$ cat src/rtl/mp3_feeder_pkg.sv
// Shared constants and types for the MP3 data feeder.
// Holds the FSM state encoding and the default FIFO/burst sizes.
package mp3_feeder_pkg;

    typedef enum logic [1:0] {
        ST_IDLE  = 2'd0,
        ST_START = 2'd1,
        ST_GUARD = 2'd2,
        ST_WAIT  = 2'd3
    } feeder_state_e;

    localparam int DEF_AW    = 4;
    localparam int DEF_BURST = 32;

endpackage

$ cat src/rtl/feeder_fifo.sv
// Byte FIFO for the MP3 feeder.
// Ports: clk_i/rst_ni, flush_i, wr_i/wdata_i, rd_i/rdata_o,
//        count_o/empty_o/full_o (registered), overflow_o (sticky).
module feeder_fifo
    import mp3_feeder_pkg::*;
#(
    parameter int AW = DEF_AW
) (
    input  logic          clk_i,
    input  logic          rst_ni,
    input  logic          flush_i,
    input  logic          wr_i,
    input  logic [7:0]    wdata_i,
    input  logic          rd_i,
    output logic [7:0]    rdata_o,
    output logic [AW:0]   count_o,
    output logic          empty_o,
    output logic          full_o,
    output logic          overflow_o
);

    localparam logic [AW:0] DEPTH = {1'b1, {AW{1'b0}}};

    logic [7:0]  mem_q [2**AW];
    logic [AW:0] wptr_q, wptr_d;
    logic [AW:0] rptr_q, rptr_d;
    logic [AW:0] count_q, count_d;
    logic        empty_q, full_q;
    logic        ovf_q, ovf_d;
    logic        rd_ok, wr_ok;

    assign rd_ok = rd_i && !empty_q;
    // A pop in the same cycle frees the slot the write needs.
    assign wr_ok = wr_i && (!full_q || rd_ok);

    always_comb begin
        wptr_d = wptr_q + (wr_ok ? (AW+1)'(1) : '0);
        rptr_d = rptr_q + (rd_ok ? (AW+1)'(1) : '0);
        ovf_d  = ovf_q | (wr_i && !wr_ok);
        if (flush_i) begin
            // Coincident write is discarded silently.
            wptr_d = '0;
            rptr_d = '0;
            ovf_d  = 1'b0;
        end
        count_d = wptr_d - rptr_d;
    end

    always_ff @(posedge clk_i or negedge rst_ni) begin
        if (!rst_ni) begin
            wptr_q  <= '0;
            rptr_q  <= '0;
            count_q <= '0;
            empty_q <= 1'b1;
            full_q  <= 1'b0;
            ovf_q   <= 1'b0;
        end else begin
            wptr_q  <= wptr_d;
            rptr_q  <= rptr_d;
            count_q <= count_d;
            empty_q <= (count_d == '0);
            full_q  <= (count_d == DEPTH);
            ovf_q   <= ovf_d;
        end
    end

    always_ff @(posedge clk_i) begin
        if (wr_ok && !flush_i) begin
            mem_q[wptr_q[AW-1:0]] <= wdata_i;
        end
    end

    assign rdata_o    = mem_q[rptr_q[AW-1:0]];
    assign count_o    = count_q;
    assign empty_o    = empty_q;
    assign full_o     = full_q;
    assign overflow_o = ovf_q;

endmodule

$ cat src/rtl/mp3_feeder.sv
// Feeds bytes from a write FIFO to the MP3 data SPI while DREQ is high.
// Ports: write side (wr_stb/wr_data/flush), SPI side (md_din/md_start/md_rdy),
//        md_dreq (async), status (fifo_*, overflow, busy).
module mp3_feeder
    import mp3_feeder_pkg::*;
#(
    parameter int AW    = DEF_AW,
    parameter int BURST = DEF_BURST
) (
    input  logic          cpu_clock,
    input  logic          rst_n,
    input  logic          enable,
    input  logic          flush,
    input  logic          wr_stb,
    input  logic [7:0]    wr_data,
    input  logic          md_dreq,
    input  logic          md_rdy,
    output logic [7:0]    md_din,
    output logic          md_start,
    output logic          fifo_empty,
    output logic          fifo_full,
    output logic [AW:0]   fifo_count,
    output logic          overflow,
    output logic          busy
);

    localparam logic [7:0] BURST_M1 = 8'(BURST - 1);

    feeder_state_e state_q, state_d;
    logic [7:0]    burst_q, burst_d;
    logic [7:0]    din_q, din_d;
    logic [1:0]    dreq_sync_q;
    logic          dreq_s;
    logic          pop;
    logic [7:0]    fifo_rdata;

    assign dreq_s = dreq_sync_q[1];

    feeder_fifo #(
        .AW (AW)
    ) u_fifo (
        .clk_i      (cpu_clock),
        .rst_ni     (rst_n),
        .flush_i    (flush),
        .wr_i       (wr_stb),
        .wdata_i    (wr_data),
        .rd_i       (pop),
        .rdata_o    (fifo_rdata),
        .count_o    (fifo_count),
        .empty_o    (fifo_empty),
        .full_o     (fifo_full),
        .overflow_o (overflow)
    );

    always_comb begin
        state_d = state_q;
        burst_d = burst_q;
        din_d   = din_q;
        pop     = 1'b0;
        unique case (state_q)
            ST_IDLE: begin
                if (enable && dreq_s && !fifo_empty && md_rdy && !flush) begin
                    pop     = 1'b1;
                    din_d   = fifo_rdata;
                    burst_d = BURST_M1;
                    state_d = ST_START;
                end
            end
            ST_START: state_d = ST_GUARD;
            // spi2 may still show rdy=1 here; skip one cycle.
            ST_GUARD: state_d = ST_WAIT;
            ST_WAIT: begin
                if (md_rdy) begin
                    if (burst_q != 8'd0 && enable && !fifo_empty && !flush) begin
                        pop     = 1'b1;
                        din_d   = fifo_rdata;
                        burst_d = burst_q - 8'd1;
                        state_d = ST_START;
                    end else begin
                        state_d = ST_IDLE;
                    end
                end
            end
            default: state_d = ST_IDLE;
        endcase
    end

    always_ff @(posedge cpu_clock or negedge rst_n) begin
        if (!rst_n) begin
            state_q     <= ST_IDLE;
            burst_q     <= 8'd0;
            din_q       <= 8'd0;
            dreq_sync_q <= 2'b00;
        end else begin
            state_q     <= state_d;
            burst_q     <= burst_d;
            din_q       <= din_d;
            dreq_sync_q <= {dreq_sync_q[0], md_dreq};
        end
    end

    assign md_din   = din_q;
    assign md_start = (state_q == ST_START);
    assign busy     = (state_q != ST_IDLE);

endmodule
$ cat config.mk
export PLATFORM = ihp-sg13g2
export DESIGN_NAME = mp3_feeder
export DESIGN_NICKNAME = d
export VERILOG_FILES = /design/src/rtl/mp3_feeder_pkg.sv /design/src/rtl/feeder_fifo.sv /design/src/rtl/mp3_feeder.sv
export SDC_FILE = /design/constraint.sdc
export NUM_CORES = 1
export LEC_CHECK = 0
export ABC_AREA = 1
export BUFFER_PORTS_ARGS = -buffer_cell sg13g2_buf_4
export CAP_MARGIN = 20
export CORE_MARGIN = 20
export CORE_UTILIZATION = 56
export CTS_BUF_LIST = sg13g2_buf_8
export CTS_CLUSTER_DIAMETER = 150
export CTS_CLUSTER_SIZE = 4
export DETAILED_ROUTE_END_ITERATION = 10
export GPL_TIMING_DRIVEN = 0
export PLACE_DENSITY = 0.8
export RECOVER_POWER = 50
export SKIP_CTS_REPAIR_TIMING = 1
export SYNTH_ARGS = -nofsm -noshare
export SYNTH_HDL_FRONTEND = slang
export SYNTH_SLANG_ARGS = --single-unit
$ cat constraint.sdc
create_clock -name cpu_clock -period 1.65 [get_ports cpu_clock]
set_clock_uncertainty 0.05 [all_clocks]
set_input_delay 0.0825 -clock cpu_clock [delete_from_list [all_inputs] [get_ports cpu_clock]]
set_output_delay 0.0825 -clock cpu_clock [all_outputs]
set_load 0.05 [all_outputs]
==> After elaboration in Yosys (flattened, before gate mapping) <==
Memory sizes are Yosys's and may differ from the RTL's.
Index checks and enable logic that the tools add are counted.
{ "totals": {"in_bits": 15, "register_bits": 38, "out_inout_bits": 18, "romBits": 0, "mem_bits_rw": 128, "latchBits": 0, "elab_cells": 69, "memories": 1} }
{ "classes": {"n_reduce_logical": 23, "add_sub_neg": 4, "n_lt_le_gt_ge": 0, "mul": 0, "n_div": 0, "muxes": 23, "n_eq_ne": 7, "shift": 0, "bitwise": 1} }
{ "memory_table": {"columns": ["memory", "words", "word_bits", "rd", "rd_clocked_by_memory_dff", "write_ports", "line_no", "rtl"], "rows": [
  ["u_fifo.mem_q", 16, 8, 1, 0, 1, "feeder_fifo.sv:24", "logic [7:0] mem_q [2**AW];"]
]} }
{ "op_table": {"columns": ["op", "count"], "rows": [
  ["$mux 8", 6],
  ["$pmux 8 s2", 2],
  ["$logic_and 1x1->1", 11],
  ["$add 5x5->5", 2],
  ["$mux 5", 2],
  ["$mux 1", 9],
  ["$pmux 2 s4", 1],
  ["$reduce_bool 8->1", 1],
  ["$sub 8x1->8 const B", 1],
  ["$ne 2x2->1 const B", 3],
  ["$eq 5x5->1 const B", 1],
  ["$logic_not 5->1", 1],
  ["$sub 5x5->5", 1],
  ["$eq 2x2->1 const B", 2],
  ["$logic_not 1->1", 4],
  ["$mux 2", 2],
  ["$reduce_and 4->1", 1],
  ["$reduce_bool 2->1", 2],
  ["$eq 2x1->1 const B", 1],
  ["$logic_not 2->1", 1],
  ["$pmux 1 s2", 1],
  ["$reduce_and 2->1", 1],
  ["$logic_or 1x1->1", 1],
  ["$or 1x1->1", 1]
]} }

==> Logic depth before layout (Yosys ltp) <==
Gate-level depths: netlist (run 1).
{ "depth": {"ltp_word": 15, "mapped_depth": 20, "mapped_depth_nobuf": 19} }

==> Modules after synthesis <==
Synthesis (run 1) repeated with hierarchy kept, for this count alone.
{ "unflattened": {"hier_cells": 942, "hier_area_um2": 14482.3} }
{ "modules_own_cells": {"columns": ["module", "cells_per_inst", "area_each_um2", "seq_area_each_um2", "instances"], "rows": [
  ["feeder_fifo", 818, 12597.2, 7152.4, 1],
  ["mp3_feeder", 124, 1885.2, 979.8, 1]
]} }

==> Worst setup path before layout (run 1) <==
Ideal clock, no wire load.
{ "synth_path": {"path_kind": "reg2reg", "startpoint": "register burst_q[1]", "endpoint": "register u_fifo.full_q (netlist: u_fifo.full_o)", "path_stages_with_launch": 17, "period_less_slack_ns": 1.820, "required_ns": 1.479, "setup_time_ns": 0.121, "n_path_buf": 1, "arrival_ns": 1.649, "setup_slack_ns": -0.170, "path_cell_list": "dfrbpq_1 nor2_2 nand3_1 nor3_2 nand3_1 nand2_2 nand2_1 buf_4 nand2_2 inv_1 nor3_2 nor2b_1 o21ai_1 xor2_1 nor2b_1 nor2b_2 nor2b_1"} }
{ "synth_via": {"elab_cells_between_ends": 18, "cone_classes": "3 x add/sub; 1 x eq/ne; 7 x mux; 7 x reduce/logical"} }
{ "synth_lines": {"columns": ["item", "line_no", "rtl"], "rows": [
  ["from (decl)", "mp3_feeder.sv:30", "logic [7:0] burst_q, burst_d;"],
  ["from (signal assigned)", "mp3_feeder.sv:96", "burst_q <= burst_d;"],
  ["$reduce_bool 8->1", "mp3_feeder.sv:74", "if (burst_q != 8'd0 && enable && !fifo_empty && !flush) begin"],
  ["$logic_and 1x1->1 (3 in series)", "mp3_feeder.sv:74", null],
  ["$mux 1", "mp3_feeder.sv:74", null],
  ["$mux 1", "mp3_feeder.sv:73", "if (md_rdy) begin"],
  ["$pmux 1 s2", "mp3_feeder.sv:60", "unique case (state_q)"],
  ["$logic_and 1x1->1", "feeder_fifo.sv:32", "assign rd_ok = rd_i && !empty_q;"],
  ["$mux 1", "feeder_fifo.sv:38", "rptr_d = rptr_q + (rd_ok ? (AW+1)'(1) : '0);"],
  ["$add 5x5->5", "feeder_fifo.sv:38", null],
  ["$mux 5", "feeder_fifo.sv:40", "if (flush_i) begin"],
  ["via u_fifo.rptr_d[0]", "feeder_fifo.sv:26", "logic [AW:0] rptr_q, rptr_d;"],
  ["$sub 5x5->5", "feeder_fifo.sv:46", "count_d = wptr_d - rptr_d;"],
  ["via u_fifo.count_d[2]", "feeder_fifo.sv:27", "logic [AW:0] count_q, count_d;"],
  ["$eq 5x5->1", "feeder_fifo.sv:62", "full_q <= (count_d == DEPTH);"],
  ["to (signal assigned)", "feeder_fifo.sv:62", null],
  ["to (decl)", "feeder_fifo.sv:28", "logic empty_q, full_q;"]
]} }
The timed path passes the listed nets, and every way through them passes these cells.
A chain may end at the register's enable or synchronous reset.

==> Worst setup path after layout (run 1) <==
{ "layout_path": {"startpoint": "register burst_q[0]", "endpoint": "register u_fifo.full_q (netlist: u_fifo.full_o)"} }
{ "layout_via": {"elab_chain_len": 15, "elab_cells_between_ends": 18, "cone_classes": "3 x add/sub; 1 x eq/ne; 7 x mux; 7 x reduce/logical"} }
{ "layout_rtl": {"columns": ["item", "line_no", "rtl"], "rows": [
  ["$reduce_bool 8->1", "mp3_feeder.sv:74", null],
  ["$logic_and 1x1->1 (3 in series)", "mp3_feeder.sv:74", null],
  ["$mux 1", "mp3_feeder.sv:74", null],
  ["$mux 1", "mp3_feeder.sv:73", null],
  ["$pmux 1 s2", "mp3_feeder.sv:60", null],
  ["$logic_and 1x1->1", "feeder_fifo.sv:32", null],
  ["$logic_or 1x1->1", "feeder_fifo.sv:34", "assign wr_ok = wr_i && (!full_q || rd_ok);"],
  ["$logic_and 1x1->1", "feeder_fifo.sv:34", null],
  ["$mux 1", "feeder_fifo.sv:37", "wptr_d = wptr_q + (wr_ok ? (AW+1)'(1) : '0);"],
  ["$add 5x5->5", "feeder_fifo.sv:37", null],
  ["$mux 5", "feeder_fifo.sv:40", null],
  ["via u_fifo.wptr_d[0]", "feeder_fifo.sv:25", "logic [AW:0] wptr_q, wptr_d;"],
  ["$sub 5x5->5", "feeder_fifo.sv:46", null],
  ["via u_fifo.count_d[2]", "feeder_fifo.sv:27", null],
  ["$eq 5x5->1", "feeder_fifo.sv:62", null]
]} }
The timed path passes the listed nets, and every way through them passes these cells.

==> results by group, run 1 <==
Detailed routing
  • Wire per inst: 29.50 µm
  • Via count of the routed design: 8061
  • Post-Route WL: 37880 µm
  • Vias per std cell: 6.278
  • Final ANT Viol Nets: 0
  • DRC violation count after routing: 0
  • DR iter-0 viols: 711
  • 1st-pass router iterations: 5

Clock network
  • CTS max path bufs: 3
  • CTS Buf Count: 49
  • # H-tree levels: 5
  • Worst skew pair latency: 0.31 ns
  • Clock root cell: buf_8
  • CTS Sinks: 166
  • Clock-pin transition on the worst setup and hold timing paths: 0.03 ns
  • TritonCTS clock tree: built

Logic synthesis
  • Top cells by count, synth: 166 x dfrbpq_1, 146 x a21oi_1, 134 x nand2_1
  • Gate Count Post-Synth: 898
  • Dominant cell type by area after synthesis: dfrbpq_1
  • Top post-synthesis cells by area: dfrbpq_1 57%, a21oi_1 9.3%, o21ai_1 8.4%, nand2_1 6.8%, nor2_1 3.6%
  • Syn Area/Cell: 15.92 µm²
  • Top FF cell, synth: dfrbpq_1
  • Sequential element share of the synthesized area: 56.89%
  • Mapped cell area: 14290 µm²
  • Synth Register Bits: 166
  • Most common cell in the netlist: dfrbpq_1
  • Post-synth top area share: 56.89%
  • Netlist cell types: 30
  • Ys Warns: 1

Pwr
  • Peak supply drop: 0.01157 V
  • P_leak: 504.3 nW
  • Tot Pwr: 11.28 mW
  • PwrDens: 584.3 nW/µm²

STA
  • Final Max Tran Viols: 0
  • Unrepaired setup endpoints after global routing: true
  • Max-fanout violation count: 1
  • Minimum clock period: 2.212 ns
  • Final period util: 134.1%
  • Slew HR: 82.46%
  • Worst Setup Slack, final: -0.5623 ns
  • Final setup violation count: 137
  • Hold WS: 0.03608 ns
  • Worst-Margin Slew: 0.4397 ns
  • Setup TNS: -34.23 ns
  • Highest Clock Rate: 0.4520 GHz
  • Final Hold Fails: 0

Critical path
  • Flop2flop setup slack: -0.56 ns
  • Top fanout value on the critical path: 4
  • CP arrival: 2.34 ns
  • WS Path Type: reg -> reg
  • Worst Path Required: 1.78 ns
  • Crit. End Element: flip-flop
  • Crit path launch type: flip-flop

Global routing
  • First-pass GRT wire length: 49280 µm
  • Congestion Overflow GR: 0
  • GRT Overall Usage: 11.18%
  • Vias in the first global route: 6847
  • Pin count of the biggest net entering global routing: 17
  • Antenna violations before repair: 0

Floorplanning
  • Tapcell count: 0
  • Total core area: 24700 µm²
  • I/O pin cnt: 33
  • Initial core utilization: 57.88%
  • Die W: 199.8 µm
  • DIE AREA: 39910 µm²
  • Die Height: 199.8 µm
  • Num rows: 41

Placement
  • GPL Wtd Cong: 0.5173
  • Port Buf Inserts: 27
  • Post-DP HPWL: 25030 µm

Cells and area
  • FILL cells: 904
  • Fin util: 78.19%
  • Share of layout cells above drive strength 1: 21.81%
  • Fin nets: 1295
  • # diodes: 0
  • Synthesis-to-layout area growth: 35.10%

Worst hold path
  • Worst hold path type: in -> reg

Status
  • Failing checks: max-fanout violations, negative setup slack
  • Status: finished with violations

Run
  • Max Cap Viol: 0
==> critical path: stages (launching register included) <==
cell	delay (ns)
dfrbpq_2	0.18
nor2_2	0.07
nand3_1	0.14
nor3_2	0.15
nand3_1	0.16
nand2_2	0.09
nand3_1	0.16
nand3_1	0.13
nand2_1	0.11
a21oi_2	0.14
nor2b_2	0.06
o21ai_1	0.21
xor2_1	0.14
nor2b_1	0.08
nor2b_2	0.12
nor2b_1	0.09
==> layer usage <==
layer   wire length, µm  GRT usage (%)
Metal5              230              0
Metal4             5101         0.9431
Metal3            14840          17.23
Metal2            17710          27.84
==> sequential cells by signal, summed over array words and instances (netlist names) <==
signal,flops
state_q,2
u_fifo.mem_q,128
u_fifo.rptr_q,5
u_fifo.empty_o,1
u_fifo.full_o,1
u_fifo.overflow_o,1
md_din,8
u_fifo.count_o,5
burst_q,8
dreq_sync_q,2
u_fifo.wptr_q,5
==> metrics by stage <==
step,area (µm²),std cells,setup WS (ns)
after floorplan,15240,1025,-0.1496
after global placement,15630,1052,-0.5650
after detailed placement,16060,1111,-0.9130
after CTS,17250,1166,-0.6753
after global routing,19310,1284,-0.7048
final,19310,1284,-0.5623
==> cells in the final DEF, fill, tap and decap left out, types with 31 or more instances in the layout <==
cell      count
a21oi_1     105
a21oi_2      42
buf_1       144
buf_2        40
buf_4        31
buf_8        78
dfrbpq_1    165
inv_1        92
nand2_1     105
nand2_2      36
nor2_1       54
o21ai_1     133
tiehi       128
==> power breakdown <==
group / switching, mW / internal, mW
combinational: 0.963 / 0.557
sequential: 0.189 / 6.17
clock: 1.22 / 2.18
==> worst paths after layout <==
kind	start	to	depth (start not counted)
max in group asynchronous	rst_n	u_fifo.rptr_q[3]$_DFF_PN0_	4
min in group asynchronous	rst_n	u_fifo.wptr_q[1]$_DFF_PN0_	2
min	wr_data[1]	u_fifo.mem_q[2][1]$_DFFE_PP_	3
max	burst_q[0]$_DFFE_PN0P_	u_fifo.full_o$_DFF_PN0_	15
min reg2reg	dreq_sync_q[0]$_DFF_PN0_	dreq_sync_q[1]$_DFF_PN0_	0
max reg2reg	burst_q[0]$_DFFE_PN0P_	u_fifo.full_o$_DFF_PN0_	15
==> cells by family (layout without fill, tap and decap cells) <==
logic type             after synthesis  count (layout)  synth area share, %
AO/OA/AOI/OAI                      300             300                19.49
XOR/XNOR                             5               5               0.5078
buffers and inverters              147             406                6.525
flip-flops                         166             166                56.89
multiplexers                         6               6               0.7616
other                                1             128              0.05078
AND/OR/NAND/NOR                    273             273                15.77
==> cell type report <==
class	instances	area [µm²]	share of cell area, %
buffer	54	513.5	2.659
clock buffer	49	1156	5.985
clock inverter	6	32.66	0.1691
inverter	92	526.2	2.725
multi-input combinational	584	5634	29.17
sequential	166	8134	42.12
tie	128	929.0	4.811
timing repair buffer	205	2386	12.36
(Power assumes the default switching activity.)
==> inputs of run 2 (changes only) <==
--- a/config.mk
+++ b/config.mk
@@ -6,14 +6,14 @@
 export NUM_CORES = 1
 export LEC_CHECK = 0
 export ABC_AREA = 1
-export BUFFER_PORTS_ARGS = -buffer_cell sg13g2_buf_4
 export CAP_MARGIN = 20
 export CORE_MARGIN = 20
-export CORE_UTILIZATION = 56
+export CORE_UTILIZATION = 57
 export CTS_BUF_LIST = sg13g2_buf_8
 export CTS_CLUSTER_DIAMETER = 150
 export CTS_CLUSTER_SIZE = 4
 export DETAILED_ROUTE_END_ITERATION = 10
+export DONT_BUFFER_PORTS = 1
 export GPL_TIMING_DRIVEN = 0
 export PLACE_DENSITY = 0.8
 export RECOVER_POWER = 50
==> run 2 against run 1 <==
The flow still finishes with violations (max-fanout violations, negative setup slack). Power down 0.32%. Core utilization down 0.84 points. Worst setup slack worse by 0.12 ns. Combinational power down 20%. Clock power up 2%. Register-to-register slack worse by 0.12 ns. Design area down 2.0%. First-iteration DRC count up 14%. Critical path depth up 2. Cell count down 3.2%. Count of clock-buffer cells in the layout unchanged. Die area down 1.4%. Critical path type unchanged. Critical endpoint is now u_fifo.empty_o$_DFF_PN1_. Largest power group unchanged. Highest routed layer unchanged.
==> results by group, run 2 (synthesized netlist as in run 1, its figures left out) <==
Critical path
  • Crit-path cells: nor2_2 -> nand3_1 -> nor3_2 -> nand3_1 -> nand2_2 -> nand3_1 -> nand3_1 -> nor2_2 -> nand2_2 -> nand3_1 -> xnor2_1 -> nand2_1 -> nand2_2 -> nand2b_1 -> nand2_2 -> nor2b_2 -> nand2_1
  • WS Path Type: reg -> reg
  • Worst Path Required: 1.78 ns (about the same)
  • Crit path launch type: flip-flop
  • Crit. End Element: flip-flop
  • Slowest cell on the critical path: dfrbpq_2
  • CP arrival: 2.45 ns (+0.11 ns)
  • Most frequent CP cell: nand3_1
  • Top fanout value on the critical path: 4 (unchanged)
  • Crit-path max cell delay: 0.19 ns (-0.02 ns)

STA
  • Slew HR: 57.55% (-25 points)
  • Final Max Tran Viols: 0 (unchanged)
  • Worst-Margin Slew: 1.064 ns (+0.6246 ns)
  • Final period util: 141.1% (+7.0 points)
  • Minimum clock period: 2.328 ns (+0.1159 ns)
  • Final setup violation count: 145 (+5.8%)
  • Max-fanout violation count: 2 (+1)
  • Highest Clock Rate: 0.4295 GHz (-5.0%)
  • Setup TNS: -40.41 ns (-6.186 ns)
  • Final Hold Fails: 0 (unchanged)
  • Unrepaired setup endpoints after global routing: true
  • Worst Setup Slack, final: -0.6782 ns (-0.1159 ns)
  • Hold WS: 0.03753 ns (+0.001445 ns)

Clock network
  • CTS Buf Count: 49 (unchanged)
  • CTS Sinks: 166 (unchanged)
  • TritonCTS clock tree: built
  • CTS max path bufs: 3 (unchanged)
  • Worst skew pair latency: 0.31 ns (about the same)
  • # H-tree levels: 5 (unchanged)
  • Clock-pin transition on the worst setup and hold timing paths: 0.03 ns (about the same)
  • Clock root cell: buf_8

Detailed routing
  • Post-Route WL: 39360 µm (+3.9%)
  • Via count of the routed design: 8233 (+2.1%)
  • Vias per std cell: 6.623 (+5.5%)
  • DR iter-0 viols: 811 (+14%)
  • Wire per inst: 31.67 µm (+7.3%)
  • DRC violation count after routing: 0 (unchanged)
  • Final ANT Viol Nets: 0 (unchanged)
  • 1st-pass router iterations: 5 (unchanged)

Cells and area
  • # diodes: 0 (unchanged)
  • Max FFs per register: 128 (unchanged)
  • Most common cell after layout, fill and taps aside: dfrbpq_1
  • FILL cells: 884 (-2.2%)
  • Synthesis-to-layout area growth: 32.43%
  • Commonest non-fill, non-tap cells in the layout: 164 x dfrbpq_1, 133 x o21ai_1, 128 x tiehi, 117 x buf_1, 106 x nand2_1
  • Area of the multi-input gates: 5650 µm² (+0.29%)
  • Finished Layout Cells: 1243 (-3.2%)
  • Reg area: 8136 µm² (about the same)
  • Fin nets: 1254 (-3.2%)
  • Share of layout cells above drive strength 1: 21.72% (-0.085 points)

Floorplanning
  • Die Height: 198.4 µm (-0.71%)
  • Die W: 198.4 µm (-0.71%)
  • DIE AREA: 39340 µm² (-1.4%)
  • I/O pin cnt: 33 (unchanged)
  • Total core area: 24470 µm² (-0.90%)
  • Initial core utilization: 58.40% (+0.53 points)
  • Tapcell count: 0 (unchanged)
  • Num rows: 41 (unchanged)

Global routing
  • GR Util Metal2: 27.97% (+0.13 points)
  • Pin count of the biggest net entering global routing: 39 (+22)
  • Grt Metal4 use: 1.672% (+0.73 points)
  • Metal3 usage: 16.75% (-0.48 points)
  • Most Crowded Layer GR: Metal2
  • Antenna violations before repair: 0 (unchanged)
  • Congestion Overflow GR: 0 (unchanged)
  • First-pass GRT wire length: 49160 µm (-0.25%)
  • GRT Overall Usage: 11.22% (+0.043 points)
  • Vias in the first global route: 6818 (-0.42%)

Placement
  • Post-DP HPWL: 25010 µm (about the same)
  • Cells after DPL: 1078 (-3.0%)
  • Port Buf Inserts: 0 (-100%)
  • GPL Wtd Cong: 0.5266 (+1.8%)

Pwr
  • Peak supply drop: 0.01484 V (+28%)
  • Tot Pwr: 11.25 mW (-0.32%)
  • P_leak: 512.6 nW (+1.6%)
  • PwrDens: 594.1 nW/µm² (+1.7%)

Status
  • Status: finished with violations
  • Failing checks: max-fanout violations, negative setup slack

Run
  • Max Cap Viol: 0 (unchanged)

Worst hold path
  • Worst hold path type: in -> reg
## run 2: cell count changes in the layout (fill, tap and decap cells not counted), sizes merged
cell         before  now
dlygate4sd3       9   11
dlygate4sd2       2    0
buf             297  256
## run 2: path summary, 6_finish.rpt
path,slack [ns],cells past startpoint,start,to
min in group asynchronous,1.20,2,rst_n,md_din[1]$_DFFE_PN0P_
min reg2reg,0.14,0,dreq_sync_q[0]$_DFF_PN0_,dreq_sync_q[1]$_DFF_PN0_
max,-0.68,17,burst_q[0]$_DFFE_PN0P_,u_fifo.empty_o$_DFF_PN1_
max in group asynchronous,0.31,2,rst_n,dreq_sync_q[0]$_DFF_PN0_
max reg2reg,-0.68,17,burst_q[0]$_DFFE_PN0P_,u_fifo.empty_o$_DFF_PN1_
min,0.04,3,wr_data[7],u_fifo.mem_q[4][7]$_DFFE_PP_
## run 2: critical path: cells and delay by family, from the launching register on
| kind | cells | cell delay [ns] |
|---|---|---|
| xor+xnor | 1 | 0.18 |
| flops | 1 | 0.19 |
| simple gates | 16 | 1.78 |
## run 2: per-layer routing
metal   part of all wire (%)  wire length, µm
Metal3                    38            15040
Metal4                    15             5935
Metal5                  0.68              266
Metal2                    46            18120
## run 2: layout make-up
class	instances	share of cell area (%)
clock buffer	49	6.106
tie	128	4.908
buffer	54	2.808
inverter	92	2.732
multi-input combinational	584	29.85
timing repair buffer	164	10.45
sequential	166	42.98
clock inverter	6	0.1725
## run 2: where the power goes
part	total, mW	switching, mW	internal, mW
clock	3.46	1.28	2.18
combinational	1.21	0.786	0.422
sequential	6.58	0.404	6.17
total	11.2	2.47	8.78
## run 2: metrics by stage
stage	worst slack (ns)	utilization [%]	area, µm²
after floorplan	-0.1496	-	15240
after global placement	-0.6490	62.26	15240
after detailed placement	-0.9650	63.83	15620
after CTS	-0.7281	68.69	16810
after global routing	-0.7758	77.34	18930
final	-0.6782	77.34	18930
==> inputs of run 3 (changes only) <==
--- a/config.mk
+++ b/config.mk
@@ -8,14 +8,14 @@
 export ABC_AREA = 1
 export CAP_MARGIN = 20
 export CORE_MARGIN = 20
-export CORE_UTILIZATION = 57
+export CORE_UTILIZATION = 60
 export CTS_BUF_LIST = sg13g2_buf_8
 export CTS_CLUSTER_DIAMETER = 150
 export CTS_CLUSTER_SIZE = 4
 export DETAILED_ROUTE_END_ITERATION = 10
 export DONT_BUFFER_PORTS = 1
 export GPL_TIMING_DRIVEN = 0
-export PLACE_DENSITY = 0.8
+export PLACE_DENSITY = 0.91
 export RECOVER_POWER = 50
 export SKIP_CTS_REPAIR_TIMING = 1
 export SYNTH_ARGS = -nofsm -noshare
==> constraint.sdc (replaced) <==
create_clock -name cpu_clock -period 2.4 [get_ports cpu_clock]
set_clock_uncertainty 0.05 [all_clocks]
set_input_delay 0.12 -clock cpu_clock [delete_from_list [all_inputs] [get_ports cpu_clock]]
set_output_delay 0.12 -clock cpu_clock [all_outputs]
set_load 0.05 [all_outputs]
==> run 3 against run 2 <==
First-iteration DRC count up 2.8%. Critical path depth rose by 1. Largest cell class unchanged. Cell count decreased by 6.9%. Sequential share of layout area rose by 4.7 points. Power fell by 32%. The run still ends with max-fanout violations, negative setup slack unresolved. Highest routed layer unchanged. Fmax down 3.1%. Non-clock buffer count fell by 86. Combinational power down 37%.
==> results by group, run 3 (synthesized netlist as in run 1, its figures left out) <==
Critical path
  • Crit. End Element: flip-flop
  • Crit path launch type: flip-flop
  • CP arrival: 2.54 ns (+0.09 ns)
  • WS Path Type: reg -> reg
  • Top fanout value on the critical path: 4 (unchanged)
  • Worst Path Required: 2.54 ns (+0.76 ns)
  • Flop2flop setup slack: -0.003 ns (+0.68 ns)

Cells and area
  • # diodes: 0 (unchanged)
  • Fin util: 73.29% (-4.1 points)
  • Share of layout cells above drive strength 1: 7.692% (-14 points)
  • Fin nets: 1168 (-6.9%)
  • Max FFs per register: 128 (unchanged)
  • Most common cell after layout, fill and taps aside: dfrbpq_1
  • Synthesis-to-layout area growth: 19.45%
  • Commonest non-fill, non-tap cells in the layout: 166 x dfrbpq_1, 146 x a21oi_1, 133 x nand2_1, 133 x o21ai_1, 128 x tiehi

Global routing
  • GRT Overall Usage: 12.22% (+1.0 points)
  • Antenna violations before repair: 0 (unchanged)
  • Vias in the first global route: 7102 (+4.2%)
  • Pin count of the biggest net entering global routing: 39 (unchanged)
  • Congestion Overflow GR: 0 (unchanged)
  • First-pass GRT wire length: 50820 µm (+3.4%)

STA
  • Highest Clock Rate: 0.4162 GHz (-3.1%)
  • Final Hold Fails: 0 (unchanged)
  • Slew HR: 55.85% (-1.7 points)
  • Max-fanout violation count: 2 (unchanged)
  • Minimum clock period: 2.403 ns (+0.07479 ns)
  • Final Max Tran Viols: 0 (unchanged)
  • Final period util: 100.1% (-41 points)
  • Final setup violation count: 1 (-99%)
  • Worst-Margin Slew: 1.107 ns (+0.04278 ns)
  • Worst Setup Slack, final: -0.002976 ns (+0.6752 ns)

Clock network
  • Clock-pin transition on the worst setup and hold timing paths: 0.03 ns (about the same)
  • CTS max path bufs: 3 (unchanged)
  • CTS Sinks: 166 (unchanged)
  • TritonCTS clock tree: built
  • Worst skew pair latency: 0.31 ns (about the same)
  • Clock root cell: buf_8
  • # H-tree levels: 5 (unchanged)
  • CTS Buf Count: 49 (unchanged)

Placement
  • Port Buf Inserts: 0 (unchanged)
  • GPL Wtd Cong: 0.5386 (+2.3%)
  • Setup Slack @ Placement: -0.2350 ns (+0.7301 ns)
  • Post-DP HPWL: 24520 µm (-2.0%)

Pwr
  • P_leak: 515.7 nW (+0.61%)
  • PwrDens: 448.2 nW/µm² (-25%)
  • Peak supply drop: 0.005350 V (-64%)

Floorplanning
  • Num rows: 40 (-2.4%)
  • Total core area: 23300 µm² (-4.8%)
  • DIE AREA: 37770 µm² (-4.0%)
  • Initial core utilization: 61.36% (+3.0 points)
  • I/O pin cnt: 33 (unchanged)
  • Tapcell count: 0 (unchanged)
  • Die W: 194.3 µm (-2.0%)
  • Die Height: 194.3 µm (-2.0%)

Detailed routing
  • Post-Route WL: 37130 µm (-5.7%)
  • Final ANT Viol Nets: 0 (unchanged)
  • 1st-pass router iterations: 5 (unchanged)
  • Vias per std cell: 6.823 (+3.0%)
  • DR iter-0 viols: 834 (+2.8%)
  • Wire per inst: 32.09 µm (+1.3%)
  • Via count of the routed design: 7894 (-4.1%)
  • DRC violation count after routing: 0 (unchanged)

Run
  • Max Cap Viol: 0 (unchanged)

Worst hold path
  • Worst hold path type: in -> reg

Status
  • Failing checks: max-fanout violations, negative setup slack
  • Status: finished with violations
[run 3: path summary, 6_finish.rpt]
path                                          startpoint                          to  cells past startpoint
worst min register to register  dreq_sync_q[0]$_DFF_PN0_    dreq_sync_q[1]$_DFF_PN0_                      0
worst min-delay path                              enable      burst_q[7]$_DFFE_PN0P_                      4
worst max register to register    burst_q[1]$_DFFE_PN0P_     u_fifo.full_o$_DFF_PN0_                     18
max in group asynchronous                          rst_n  u_fifo.rptr_q[4]$_DFF_PN0_                      2
min in group asynchronous                          rst_n      burst_q[7]$_DFFE_PN0P_                      2
worst max-delay path              burst_q[1]$_DFFE_PN0P_     u_fifo.full_o$_DFF_PN0_                     18
[run 3: where the power goes]
part / switching [mW] / internal, mW
clock network: 0.868 / 1.50
registers: 0.275 / 4.24
logic: 0.515 / 0.252
[run 3: through the flow]
| stage | std cells | total power [mW] | TNS (ns) | area (µm²) | hold WS, ns |
|---|---|---|---|---|---|
| after floorplan | 1025 | 4.960 | 0 | 15220 | 0.1022 |
| after global placement | 1025 | 5.129 | 0 | 15220 | 0.1025 |
| after detailed placement | 1078 | 5.189 | -3.265 | 15600 | 0.1024 |
| after CTS | 1133 | 7.523 | 0 | 16790 | -0.2242 |
| after global routing | 1157 | 7.849 | -0.4756 | 17070 | 0.02399 |
| final | 1157 | 7.653 | -0.002976 | 17070 | 0.04426 |
[run 3: per-layer routing]
metal / vias to the layer above / wire, µm / track usage [%]
Metal1: 3511 / - / -
Metal2: 3558 / 16600 / 30.33
Metal3: 775 / 14050 / 17.57
Metal4: 50 / 6183 / 2.699
Metal5: - / 288 / 0
[run 3: layout make-up]
cell class                 count  area [µm²]
buffer                        55       426.4
clock buffer                  49        1156
clock inverter                 6       32.66
fill                         926        6223
inverter                      92       506.2
multi-input combinational    584        5236
sequential                   166        8132
tie                          128       929.0
timing repair buffer          77       655.0
[run 3: worst max-delay path: stages (launching register included)]
cell      delay [ns]
dfrbpq_1        0.19
nor2_2          0.10
nand3_1         0.20
nor3_2          0.19
nand3_1         0.15
nand2_2         0.08
buf_1           0.09
nand3_1         0.12
nand4_1         0.12
nand2_1         0.09
nor2b_1         0.16
nor2b_2         0.07
o21ai_1         0.21
nand2_1         0.11
buf_1           0.08
nand3_1         0.05
nand2_2         0.07
nor2b_2         0.06
nor2b_1         0.09
